File: src/rtl/bcpu_regfile_pkg.sv
// Shared types, defaults and helpers for the multithreaded BCPU register file.
package bcpu_regfile_pkg;

  localparam int unsigned DEF_DATA_WIDTH  = 16;
  localparam int unsigned DEF_REG_BITS    = 3;
  localparam int unsigned DEF_THREAD_BITS = 2;
  localparam int unsigned DEF_RD_PORTS    = 2;
  localparam int unsigned DEF_BYPASS      = 1;
  localparam int unsigned DEF_ZERO_R0     = 0;

  // INIT sweeps the whole array, TCLR sweeps one thread's registers.
  typedef enum logic [1:0] {
    ST_INIT = 2'd0,
    ST_IDLE = 2'd1,
    ST_TCLR = 2'd2
  } state_t;

  // Address is {thread, reg}.
  function automatic int unsigned addr_w(input int unsigned thread_bits,
                                         input int unsigned reg_bits);
    return thread_bits + reg_bits;
  endfunction

endpackage

File: src/rtl/bcpu_regfile_ram.sv
// Register storage: one synchronous write port, RD_PORTS combinational read ports, no reset.
module bcpu_regfile_ram #(
  parameter int unsigned DATA_WIDTH = 16,
  parameter int unsigned ADDR_W     = 5,
  parameter int unsigned RD_PORTS   = 2
) (
  input  logic                           clk,
  input  logic                           we,
  input  logic [ADDR_W-1:0]              waddr,
  input  logic [DATA_WIDTH-1:0]          wdata,
  input  logic [RD_PORTS*ADDR_W-1:0]     raddr,
  output logic [RD_PORTS*DATA_WIDTH-1:0] rdata
);

  localparam int unsigned DEPTH = 1 << ADDR_W;

  logic [DATA_WIDTH-1:0] mem [DEPTH];

  always_ff @(posedge clk) begin
    if (we) begin
      mem[waddr] <= wdata;
    end
  end

  for (genvar i = 0; i < RD_PORTS; i++) begin : g_rd
    assign rdata[i*DATA_WIDTH +: DATA_WIDTH] = mem[raddr[i*ADDR_W +: ADDR_W]];
  end

endmodule

File: src/rtl/bcpu_regfile_mt.sv
// Multithreaded register file with power-up zero sweep, per-thread clear,
// optional write-to-read forwarding and optional hardwired-zero register 0.
module bcpu_regfile_mt
  import bcpu_regfile_pkg::*;
#(
  parameter int unsigned DATA_WIDTH  = DEF_DATA_WIDTH,
  parameter int unsigned REG_BITS    = DEF_REG_BITS,
  parameter int unsigned THREAD_BITS = DEF_THREAD_BITS,
  parameter int unsigned RD_PORTS    = DEF_RD_PORTS,
  parameter int unsigned BYPASS      = DEF_BYPASS,
  parameter int unsigned ZERO_R0     = DEF_ZERO_R0
) (
  input  logic                                        clk,
  input  logic                                        reset_n,
  input  logic                                        reg_wr_en,
  input  logic [THREAD_BITS+REG_BITS-1:0]             wr_reg_addr,
  input  logic [DATA_WIDTH-1:0]                       wr_reg_data,
  input  logic [RD_PORTS*(THREAD_BITS+REG_BITS)-1:0]  rd_reg_addr,
  output logic [RD_PORTS*DATA_WIDTH-1:0]              rd_reg_data,
  input  logic                                        clr_req,
  input  logic [THREAD_BITS-1:0]                      clr_thread,
  output logic                                        clr_ack,
  output logic                                        ready,
  output logic                                        wr_drop
);

  localparam int unsigned ADDR_W = addr_w(THREAD_BITS, REG_BITS);
  localparam int unsigned DEPTH  = 1 << ADDR_W;
  localparam int unsigned REGS   = 1 << REG_BITS;

  localparam logic [ADDR_W-1:0] INIT_LAST = ADDR_W'(DEPTH - 1);
  localparam logic [ADDR_W-1:0] TCLR_LAST = ADDR_W'(REGS - 1);

  state_t                  state;
  logic [ADDR_W-1:0]       cnt;
  logic [THREAD_BITS-1:0]  thread_q;

  logic                    ram_we;
  logic [ADDR_W-1:0]       ram_waddr;
  logic [DATA_WIDTH-1:0]   ram_wdata;
  logic [RD_PORTS*DATA_WIDTH-1:0] ram_rdata;
  logic                    fwd_en;

  // Control FSM; terminal counts are compared explicitly so the counter never relies on wrap.
  always_ff @(posedge clk or negedge reset_n) begin
    if (!reset_n) begin
      state    <= ST_INIT;
      cnt      <= '0;
      thread_q <= '0;
      ready    <= 1'b0;
      clr_ack  <= 1'b0;
      wr_drop  <= 1'b0;
    end else begin
      clr_ack <= 1'b0;
      wr_drop <= reg_wr_en && (state != ST_IDLE);
      unique case (state)
        ST_INIT: begin
          if (cnt == INIT_LAST) begin
            state <= ST_IDLE;
            cnt   <= '0;
            ready <= 1'b1;
          end else begin
            cnt <= cnt + ADDR_W'(1);
          end
        end
        ST_IDLE: begin
          if (clr_req) begin
            state    <= ST_TCLR;
            thread_q <= clr_thread;
            cnt      <= '0;
            ready    <= 1'b0;
          end
        end
        ST_TCLR: begin
          if (cnt == TCLR_LAST) begin
            state   <= ST_IDLE;
            cnt     <= '0;
            ready   <= 1'b1;
            clr_ack <= 1'b1;
          end else begin
            cnt <= cnt + ADDR_W'(1);
          end
        end
        default: begin
          state <= ST_INIT;
          cnt   <= '0;
          ready <= 1'b0;
        end
      endcase
    end
  end

  // Single RAM write port: external writes only in IDLE, otherwise the zero sweep owns it.
  always_comb begin
    ram_we    = 1'b0;
    ram_waddr = cnt;
    ram_wdata = '0;
    unique case (state)
      ST_IDLE: begin
        ram_we    = reg_wr_en;
        ram_waddr = wr_reg_addr;
        ram_wdata = wr_reg_data;
      end
      ST_TCLR: begin
        ram_we    = 1'b1;
        ram_waddr = {thread_q, cnt[REG_BITS-1:0]};
      end
      default: begin
        ram_we = 1'b1;
      end
    endcase
  end

  bcpu_regfile_ram #(
    .DATA_WIDTH (DATA_WIDTH),
    .ADDR_W     (ADDR_W),
    .RD_PORTS   (RD_PORTS)
  ) u_ram (
    .clk   (clk),
    .we    (ram_we),
    .waddr (ram_waddr),
    .wdata (ram_wdata),
    .raddr (rd_reg_addr),
    .rdata (ram_rdata)
  );

  // Forwarding only when the write is actually performed this cycle.
  assign fwd_en = (BYPASS != 0) && (state == ST_IDLE) && reg_wr_en;

  // Zero masking of register 0 takes priority over forwarding.
  for (genvar i = 0; i < RD_PORTS; i++) begin : g_rd
    logic [ADDR_W-1:0] ra;
    logic              hit;
    logic              zero;

    assign ra   = rd_reg_addr[i*ADDR_W +: ADDR_W];
    assign hit  = fwd_en && (ra == wr_reg_addr);
    assign zero = (ZERO_R0 != 0) && (ra[REG_BITS-1:0] == '0);

    assign rd_reg_data[i*DATA_WIDTH +: DATA_WIDTH] =
      zero ? '0 : (hit ? wr_reg_data : ram_rdata[i*DATA_WIDTH +: DATA_WIDTH]);
  end

endmodule

File: config.mk
export PLATFORM = asap7
export DESIGN_NAME = bcpu_regfile_mt
export DESIGN_NICKNAME = d
export VERILOG_FILES = /design/src/rtl/bcpu_regfile_pkg.sv /design/src/rtl/bcpu_regfile_ram.sv /design/src/rtl/bcpu_regfile_mt.sv
export SDC_FILE = /design/constraint.sdc
export NUM_CORES = 1
export LEC_CHECK = 0
export BUFFER_PORTS_ARGS = -buffer_cell BUFx2_ASAP7_75t_R
export CORE_AREA = 0.5 0.5 29.4 29.6
export CORNER = TC
export CTS_BUF_LIST = BUFx4_ASAP7_75t_R
export DETAILED_ROUTE_END_ITERATION = 16
export DIE_AREA = 0 0 29.9 30.1
export PLACE_DENSITY = 0.73
export SYNTH_ARGS = -nofsm -noshare
export SYNTH_HDL_FRONTEND = slang
export SYNTH_SLANG_ARGS = --single-unit
File: constraint.sdc
# times in ps, capacitances in fF
create_clock -name clk -period 655 [get_ports clk]
set_clock_uncertainty 20 [all_clocks]
set_input_delay 32.75 -clock clk [delete_from_list [all_inputs] [get_ports clk]]
set_output_delay 32.75 -clock clk [all_outputs]
set_load 10 [all_outputs]
==> results by group, run 1 <==
Clock tree
  – CTS Buffer Depth: 3
  – Clock sink count: roughly 520
  – CTS tree: done
  – # H-tree levels: 3
  – CTS clk-pin slew, worst paths: ~19 ps
  – Total CTS buffers: 95
  – CTS resizes: 0
  – Post-CTS Setup Bufs: 0
  – CTS root buf: BUFx4
  – Worst skew pair latency: between 100 and 150 ps

STA
  – Min Tclk post-route: ~630 ps
  – Relative slew slack: 0.000679
  – Total Neg Setup Slack: 0 ps
  – Fin. max-slew vios: 0
  – Setup violators final: 0
  – Fin. Hold Viols: 0
  – Final period utilization: 0.961
  – RSZ-0062 raised after global routing: false
  – Slew at the pin with the worst max-slew slack: approximately 320 ps
  – FMAX: between 1500 and 2000 MHz

Route
  – DR pass1 iterations: 4
  – DR iter-0 viols: between 900 and 1000
  – WL per Instance: ~3.5 µm
  – DR vias: between 30000 and 40000
  – DRC violations left: 0
  – Vias per std cell: approximately 9.3
  – WL final: 14300 µm
  – Antenna viol nets, final: 0

Floorplanning
  – Die width: between 20 and 30 µm
  – Die ar.: 900 µm²
  – Core area: roughly 830 µm²
  – Die height: 30.1 µm
  – Row count: ~110
  – IO Pins: 72
  – Initial Util: 0.547

Critical path
  – CP endpoint kind: output port
  – CP peak stage delay: ~87 ps
  – Crit path DAT: just under 600 ps
  – Critical Path RT: approximately 600 ps
  – Startpoint types: flop
  – Critical path type: reg2out
  – FF-to-FF path depth: 8
  – Critical R2R Capture: u_ram.mem[10][11]$_DFFE_PP_
  – Critical Path Most Common Cell: BUFx3
  – Worst path slowest cell: NAND2x1
  – Worst-path maximum fanout: 14
  – Reg2reg start: state[0]$_DFFE_PN0P_
  – Reg2reg setup slack: 116 ps
  – CP cell instances: BUFx3, INVx2, OR4x1, BUFx3, OR2x2, NAND2x1, AO221x1, OA211x2, BUFx2

Yosys
  – Synth top area share: 0.328
  – Most common cell in the synthesized netlist: DFFHQNx1
  – Top post-synthesis cells by area: DFFHQNx1, NAND2x1, AO21x1
  – Post-synthesis cell count: between 3000 and 4000
  – Yosys cell types: 40
  – Cell taking the most area after synthesis: DFFHQNx1
  – FFs w/ async S/R, synth: 0.0210
  – Primary FF master, synth: DFFHQNx1
  – Post-synth top cells: DFFHQNx1, NAND2x1, AO21x1
  – Mean Syn Cell Area: between 0.1 and 0.15 µm²
  – Seq cells post-synth: roughly 520
  – Yosys warnings: 1
  – Sequential element share of the synthesized area: 0.337
  – Syn Std Cell Area: about 460 µm²

Place
  – Routability cong.: a little over 0.6
  – DP Area: between 400 and 500 µm²
  – PortBufs: 71
  – DPL Wire Length: between 8000 and 9000 µm

Final layout
  – Multi-input logic area: roughly 260 µm²
  – Ant diodes: 0
  – FILL cells: about 4500
  – Final instance area: about 470 µm²
  – Syn-to-layout area delta: 2.48%
  – Proportion of layout cells with a drive suffix above 1: 0.323
  – Reg area: roughly 150 µm²
  – Nets: 3724

Power
  – VDD IR max: 3.77 mV
  – LEAKAGE: 390 nW
  – PwrDens: 9680 nW/µm²

Job
  – Max cap viols: 0

Min path
  – Hold Path Cell Cnt: 3
  – Hold WC Path Type: in2reg
  – Hold_sp: wr_reg_data[2]
  – Hold path endpoint: u_ram.mem[0][2]$_DFFE_PP_

GRT
  – Vias in the first global route: just over 30000
  – Largest net degree at the start of global routing: between 100 and 150
  – First-pass GRT wire length: slightly below 20000 µm
  – Total track usage: 0.186
  – Total gr overflow: 0

Status
  – Outcome: complete, no violations
[worst max-delay path by stage]
stage,startpoint,end,cells after the start
finish,state[1]$_DFFE_PN0P_,rd_reg_data[9],9
global route,state[1]$_DFFE_PN0P_,rd_reg_data[9],9
CTS,state[1]$_DFFE_PN0P_,rd_reg_data[9],9
detailed placement,rd_reg_addr[0],rd_reg_data[9],9
global placement,rd_reg_addr[0],rd_reg_data[0],9
floorplan,state[1]$_DFFE_PN0P_,rd_reg_data[24],9
[cell families (layout without fill, tap and decap cells)]
family,after synthesis,count (layout),synth area share
flops,523,523,0.337
buf+inv,598,583,0.0864
other cells,1,11,0.0000960
compound gates,1311,1311,0.319
simple gates,1314,1314,0.254
xor+xnor,11,11,0.00390
[timing repair]
action / 4_1_cts / 5_1_grt
hold buffers: 38 / 1
setup endpoints to repair: 0 / 0
hold endpoints to repair: 110 / 1
[per-layer routing]
metal	part of all wire	GRT usage	wire length (µm)	vias up
M3	0.46	0.359	6520	3738
M1	-	-	-	12900
M5	0.032	0.0435	463	29
M2	0.32	0.429	4550	20100
M6	0.0033	0.00141	47	2
M4	0.19	0.0784	2670	435
M7	0	0	0	-
[layout by cell type, fill, tap and decap left out, drive strengths merged, types with 11 or more instances in the layout]
| cell type | count |
|---|---|
| AND2 | 264 |
| AND3 | 232 |
| AO21 | 467 |
| AO211 | 12 |
| AO221 | 27 |
| AO222 | 20 |
| AO32 | 27 |
| AOI21 | 153 |
| AOI211 | 19 |
| AOI22 | 26 |
| AOI221 | 33 |
| BUF | 333 |
| DFFASRHQN | 11 |
| DFFHQN | 512 |
| INV | 250 |
| NAND2 | 472 |
| NOR2 | 160 |
| OA21 | 203 |
| OA211 | 295 |
| OR3 | 136 |
| OR4 | 36 |
| TIEHI | 11 |
[stage by stage]
step | hold slack [ps] | setup slack [ps] | instances | total power, W | utilization
after floorplan | -8.41 | 293 | 3768 | 0.00354 | -
after global placement | 16.2 | 130 | 3819 | 0.00373 | 0.538
after detailed placement | 16.5 | 125 | 3819 | 0.00375 | 0.538
after CTS | 0.816 | 32.7 | 4020 | 0.00447 | 0.561
after global routing | 2.27 | 14.7 | 4021 | 0.00462 | 0.561
final | 7.45 | 25.8 | 4021 | 0.00452 | 0.561
[state kept, by name (all words and copies together), names as in the netlist]
register   count
wr_drop        1
u_ram.mem    512
cnt            5
thread_q       2
clr_ack        1
state          2
[layout make-up]
| cell class | count | area share |
|---|---|---|
| Timing Repair Buffer | 189 | 0.0351 |
| Clock buffer | 144 | 0.0315 |
| Tap cell | 268 | 0.0167 |
| Multi-Input combinational cell | 2636 | 0.563 |
| Clock inverter | 19 | 0.00237 |
| Inverter | 231 | 0.0220 |
| Tie cell | 11 | 0.00103 |
| Sequential cell | 523 | 0.329 |
[power by group]
part	internal (W)	leakage (nW)	total (W)	switching, W
clock network	0.000394	18.2	0.000759	0.000365
registers	0.00157	117	0.00190	0.000329
logic	0.000889	255	0.00186	0.000973
total	0.00285	390	0.00452	0.00167
[worst max-delay path: cells and delay by family, from the launching register on]
family | cells | cell delay (ps)
simple gates | 3 | 187
flops | 1 | 61
buf+inv | 4 | 134
compound gates | 2 | 73
Power figures use the tool's default switching activity.
==> inputs of run 2 (changes only) <==
--- a/config.mk
+++ b/config.mk
@@ -6,11 +6,12 @@
 export NUM_CORES = 1
 export LEC_CHECK = 0
 export BUFFER_PORTS_ARGS = -buffer_cell BUFx2_ASAP7_75t_R
-export CORE_AREA = 0.5 0.5 29.4 29.6
+export CORE_AREA = 0.5 0.5 33.9 25.8
 export CORNER = TC
 export CTS_BUF_LIST = BUFx4_ASAP7_75t_R
 export DETAILED_ROUTE_END_ITERATION = 16
-export DIE_AREA = 0 0 29.9 30.1
+export DIE_AREA = 0 0 34.4 26.3
+export HOLD_SLACK_MARGIN = 6.0
 export PLACE_DENSITY = 0.73
 export SYNTH_ARGS = -nofsm -noshare
 export SYNTH_HDL_FRONTEND = slang
==> results by group, run 2 (synthesis results as in run 1) <==
Final layout
  – FILL cells: 4420
  – Largest regs: u_ram.mem: 512 flops, cnt: 5 flops
  – Most frequent cells in the layout: DFFHQNx1, NAND2x1, AO21x1
  – Flip-flop count of the largest register after layout: ~510
  – Commonest non-fill, non-tap cell in the layout: DFFHQNx1
  – Multi-input logic area: 263 µm²
  – Proportion of layout cells with a drive suffix above 1: 0.321
  – Reg area: 153 µm²
  – Nets: roughly 3700
  – Most flops, register: u_ram.mem
  – Ant diodes: 0
  – Syn-to-layout area delta: 1.88%

Status
  – Outcome: complete, but fails checks
  – Failing checks: max-slew violations

Clock tree
  – CTS Buffer Depth: 3
  – CTS root buf: BUFx4
  – CTS clk-pin slew, worst paths: 19 ps
  – CTS tree: done
  – Total CTS buffers: 90
  – Worst skew pair latency: between 100 and 150 ps
  – Clock sink count: between 500 and 600
  – # H-tree levels: 3

Floorplanning
  – IO Pins: 72
  – Die height: about 26 µm
  – Row count: 93
  – Die ar.: between 900 and 1000 µm²
  – Initial Util: 0.545
  – Core area: 837 µm²
  – Die width: approximately 34 µm

Route
  – DRC violations left: 0
  – WL per Instance: between 3 and 4 µm
  – DR vias: roughly 38000
  – DR pass1 iterations: 6
  – Vias per std cell: between 9 and 10
  – Antenna viol nets, final: 0
  – WL final: approximately 14000 µm
  – DR iter-0 viols: roughly 1200

Job
  – Max cap viols: 0

STA
  – Setup violators final: 0
  – Slew at the pin with the worst max-slew slack: about 350 ps
  – Final period utilization: 0.979
  – Relative slew slack: -0.0788
  – FMAX: between 1500 and 2000 MHz
  – Fin. max-slew vios: 31
  – RSZ-0062 raised after global routing: false
  – Fin. Hold Viols: 0
  – Total Neg Setup Slack: 0 ps
  – Min Tclk post-route: approximately 640 ps

Place
  – Routability cong.: 0.620
  – PortBufs: just over 70
  – DPL Wire Length: between 8000 and 9000 µm

Power
  – Seq pwr share: 0.424
  – Internal power: between 0.002 and 0.003 W
  – P_sw: ~0.0017 W
  – Clk pwr share: 0.157
  – Comb pwr share: 0.418
  – VDD IR max: between 4 and 5 mV
  – Total Power: roughly 0.0045 W
  – Sw frac: 0.375
  – PwrDens: between 9000 and 10000 nW/µm²
  – LEAKAGE: slightly below 400 nW

Critical path
  – Critical path type: reg2out
  – Worst-path maximum fanout: 14
  – Crit path DAT: slightly below 600 ps
  – Startpoint types: flop
  – Reg2reg setup slack: 113 ps
  – CP endpoint kind: output port
  – Critical Path RT: about 600 ps

GRT
  – Total track usage: 0.184
  – Largest net degree at the start of global routing: between 90 and 100
  – Vias in the first global route: 30800
  – First-pass GRT wire length: roughly 20000 µm
  – Total gr overflow: 0

Min path
  – Hold WC Path Type: in2reg
run 2: cell count changes in the layout (fill, tap and decap cells not counted), sizes merged:
cell / delta
BUF: -11
run 2: through the flow:
stage	hold slack (ps)	setup slack, ps	area, µm²	util	std cells
after global placement	17.0	133	447	0.534	3778
after floorplan	-8.41	293	456	-	3768
after detailed placement	17.2	134	447	0.534	3778
final	20.4	14.0	464	0.555	3975
after global routing	9.89	1.70	464	0.555	3975
after CTS	6.39	21.8	464	0.555	3973
run 2: power by group through the flow:
stage,sequential [W],combinational [W],clock [W]
finish,0.00190,0.00187,0.000705
floorplan,0.00189,0.00165,0
detailed placement,0.00193,0.00182,0
global route,0.00192,0.00192,0.000731
CTS,0.00190,0.00183,0.000695
global placement,0.00193,0.00180,0
run 2: final cells by class:
cell class	count	area share
clock buffers	124	0.0273
clock inverters	19	0.00251
inverters	231	0.0221
multi-input cells	2636	0.566
flip-flops and latches	523	0.331
well taps	233	0.0146
tie cells	11	0.00104
repair buffers	198	0.0359
run 2: final timing paths:
| check | startpoint | to | depth (start not counted) |
|---|---|---|---|
| min in group asynchronous | reset_n | cnt[0]$_DFFE_PN0P_ | 9 |
| worst min-delay path | wr_reg_data[1] | u_ram.mem[17][1]$_DFFE_PP_ | 4 |
| worst max register to register | state[0]$_DFFE_PN0P_ | u_ram.mem[3][3]$_DFFE_PP_ | 6 |
| worst max-delay path | state[1]$_DFFE_PN0P_ | rd_reg_data[0] | 8 |
| max in group asynchronous | reset_n | state[1]$_DFFE_PN0P_ | 9 |
| worst min register to register | u_ram.mem[27][12]$_DFFE_PP_ | u_ram.mem[27][12]$_DFFE_PP_ | 1 |
run 2: critical path, cell delays in order (launching register included):
cell and delay, ps:
DFFASRHQNx1 101, INVx2 39, OR4x1 42, BUFx3 27
OR2x2 54, NAND2x1 86, AO221x1 46, OA211x2 30
BUFx2 39
run 2: timing repair:
item / CTS / global route
hold buffers: 52 / 2
setup buffers: 0 / 0
hold endpoints to repair: 209 / 3
resized for setup: 0 / 0
run 2: per-layer routing:
metal,wire (µm),global-route usage,vias up
M1,-,-,12900
M2,4600,0.438,20200
M3,6280,0.341,3947
M4,2890,0.0846,471
M5,507,0.0416,14
M6,17,0.00104,2
M7,8,0.000918,-
==> inputs of run 3 (changes only) <==
--- a/config.mk
+++ b/config.mk
@@ -6,13 +6,13 @@
 export NUM_CORES = 1
 export LEC_CHECK = 0
 export BUFFER_PORTS_ARGS = -buffer_cell BUFx2_ASAP7_75t_R
-export CORE_AREA = 0.5 0.5 33.9 25.8
+export CORE_AREA = 0.5 0.5 31.7 24.1
 export CORNER = TC
 export CTS_BUF_LIST = BUFx4_ASAP7_75t_R
 export DETAILED_ROUTE_END_ITERATION = 16
-export DIE_AREA = 0 0 34.4 26.3
+export DIE_AREA = 0 0 32.2 24.6
 export HOLD_SLACK_MARGIN = 6.0
-export PLACE_DENSITY = 0.73
+export PLACE_DENSITY = 0.82
 export SYNTH_ARGS = -nofsm -noshare
 export SYNTH_HDL_FRONTEND = slang
 export SYNTH_SLANG_ARGS = --single-unit
==> results by group, run 3 (synthesis results as in run 1) <==
Floorplanning
  – Die width: ~32 µm
  – Initial Util: 0.623
  – Row count: 87
  – Die height: between 20 and 25 µm
  – Die ar.: 792 µm²
  – IO Pins: approximately 70
  – Core area: between 700 and 800 µm²

Clock tree
  – CTS Buffer Depth: 3
  – Worst skew pair latency: 115 ps
  – CTS root buf: BUFx4
  – CTS clk-pin slew, worst paths: roughly 21 ps
  – CTS tree: done
  – # H-tree levels: 3
  – Total CTS buffers: 86
  – Clock sink count: 523

Final layout
  – Commonest non-fill, non-tap cell in the layout: DFFHQNx1
  – Flip-flop count of the largest register after layout: a little over 500
  – Nets: about 3700
  – Proportion of layout cells with a drive suffix above 1: 0.322
  – Most frequent cells in the layout: DFFHQNx1, NAND2x1, AO21x1
  – Largest regs: u_ram.mem: 512 flops, cnt: 5 flops
  – Final non-filler cell total: 3962
  – Ant diodes: 0
  – Final instance area: around 460 µm²
  – FILL cells: roughly 3800
  – Most flops, register: u_ram.mem
  – Syn-to-layout area delta: 1.95%

STA
  – Fin. Hold Viols: 0
  – RSZ-0062 raised after global routing: false
  – Final period utilization: 0.964
  – Min Tclk post-route: 631 ps
  – Total Neg Setup Slack: 0 ps
  – Fin. max-slew vios: 0
  – Setup violators final: 0
  – Slew at the pin with the worst max-slew slack: about 320 ps
  – Relative slew slack: 0.0107
  – FMAX: 1580 MHz

Min path
  – Hold WC Path Type: in2reg
  – Hold Path Cell Cnt: 4
  – Hold_sp: wr_reg_data[4]

Critical path
  – CP Launch Point: state[1]$_DFFE_PN0P_
  – Startpoint types: flop
  – Critical path depth in cells: 7
  – Worst path slowest cell: DFFASRHQNx1
  – Critical path type: reg2out
  – FF-to-FF path depth: 8
  – CP cell instances: INVx2, OR4x1, OR2x2, NAND2x1, AO221x1, OA211x2, BUFx2
  – Crit path buffers/inverters: 2
  – Worst-path maximum fanout: 16
  – Reg2reg start: state[1]$_DFFE_PN0P_
  – CP peak stage delay: roughly 100 ps
  – Critical Path RT: 602 ps
  – CP endpoint kind: output port
  – CP delay by family, top: simple AND/OR/NAND/NOR gates
  – Crit path DAT: around 580 ps

Route
  – Antenna viol nets, final: 0
  – DRT M2 WL: 4060 µm
  – DR pass1 iterations: 6
  – DR vias: ~38000
  – WL per Instance: roughly 3.5 µm
  – Wire length on M4: approximately 3200 µm
  – DRC violations left: 0
  – WL final: 14000 µm
  – DR iter-0 viols: about 1100
  – Wire length on M3: 6020 µm
  – Vias per std cell: 9.54

Place
  – DP Area: between 400 and 500 µm²
  – Cell total after placement: ~3800
  – PortBufs: 71
  – DPL Wire Length: approximately 8300 µm
  – Routability cong.: ~0.64

GRT
  – Vias in the first global route: 31500
  – Total track usage: 0.206
  – Total gr overflow: 0
  – Largest net degree at the start of global routing: approximately 130
  – First-pass GRT wire length: 19600 µm

Power
  – PwrDens: slightly below 10000 nW/µm²
  – Total Power: 0.00449 W
  – LEAKAGE: a little under 400 nW
  – VDD IR max: 4.12 mV

Job
  – Max cap viols: 0

Status
  – Outcome: complete, no violations
[run 3: changes by cell type in the layout (fill, tap and decap cells not counted), moves of 2 or more]
cell    change
BUFx3       +2
INVx3       -3
BUFx2       -2
BUFx10      +5
BUFx6f      -6
INVx2       +4
[run 3: worst paths after layout]
kind	to	slack, ps
worst max-delay path	rd_reg_data[31]	24
worst min-delay path	u_ram.mem[9][4]$_DFFE_PP_	13
worst max register to register	u_ram.mem[31][1]$_DFFE_PP_	115
worst min register to register	u_ram.mem[27][6]$_DFFE_PP_	36
max in group asynchronous	cnt[2]$_DFFE_PN0P_	558
min in group asynchronous	wr_drop$_DFF_PN0_	27
[run 3: final cells by class]
type	count	area (µm²)	share of cell area
clock buffers	124	12.7	0.0272
inverters	231	10.2	0.0221
multi-input cells	2636	263	0.566
repair buffers	198	17.3	0.0372
well taps	218	6.36	0.0137
tie cells	11	0.481	0.00104
flip-flops and latches	523	153	0.330
clock inverters	21	1.24	0.00267
[run 3: worst min-delay path: stages]
cell	delay (ps)
BUFx2	15
BUFx2	23
AND3x1	50
OA21x2	37
[run 3: metrics by stage]
step / hold WS (ps) / worst slack, ps / utilization
5_1_grt: 6.01 / 20.5 / 0.635
4_1_cts: 7.25 / 18.4 / 0.634
2_1_floorplan: -8.41 / 293 / -
3_3_place_gp: 18.1 / 139 / 0.610
6_report: 12.9 / 23.5 / 0.635
3_5_place_dp: 17.7 / 137 / 0.610
[run 3: what timing repair did]
action                                  CTS  global route
gates resized for setup                   0             1
endpoints found under the setup margin    0             3
hold buffers                             50             2
setup buffers                             0             0
hold endpoints to repair                235             3
[run 3: power by group]
part	switching, W	internal (W)
Clock	0.000361	0.000342
Combinational	0.000994	0.000891
Sequential	0.000337	0.00157
[run 3: routing by layer]
layer,global-route usage,vias up,part of all wire
M1,-,12900,-
M2,0.478,19700,0.29
M3,0.373,4448,0.43
M7,0.00232,-,0.0017
M4,0.101,657,0.23
M6,0.00507,8,0.0062
M5,0.0598,42,0.047
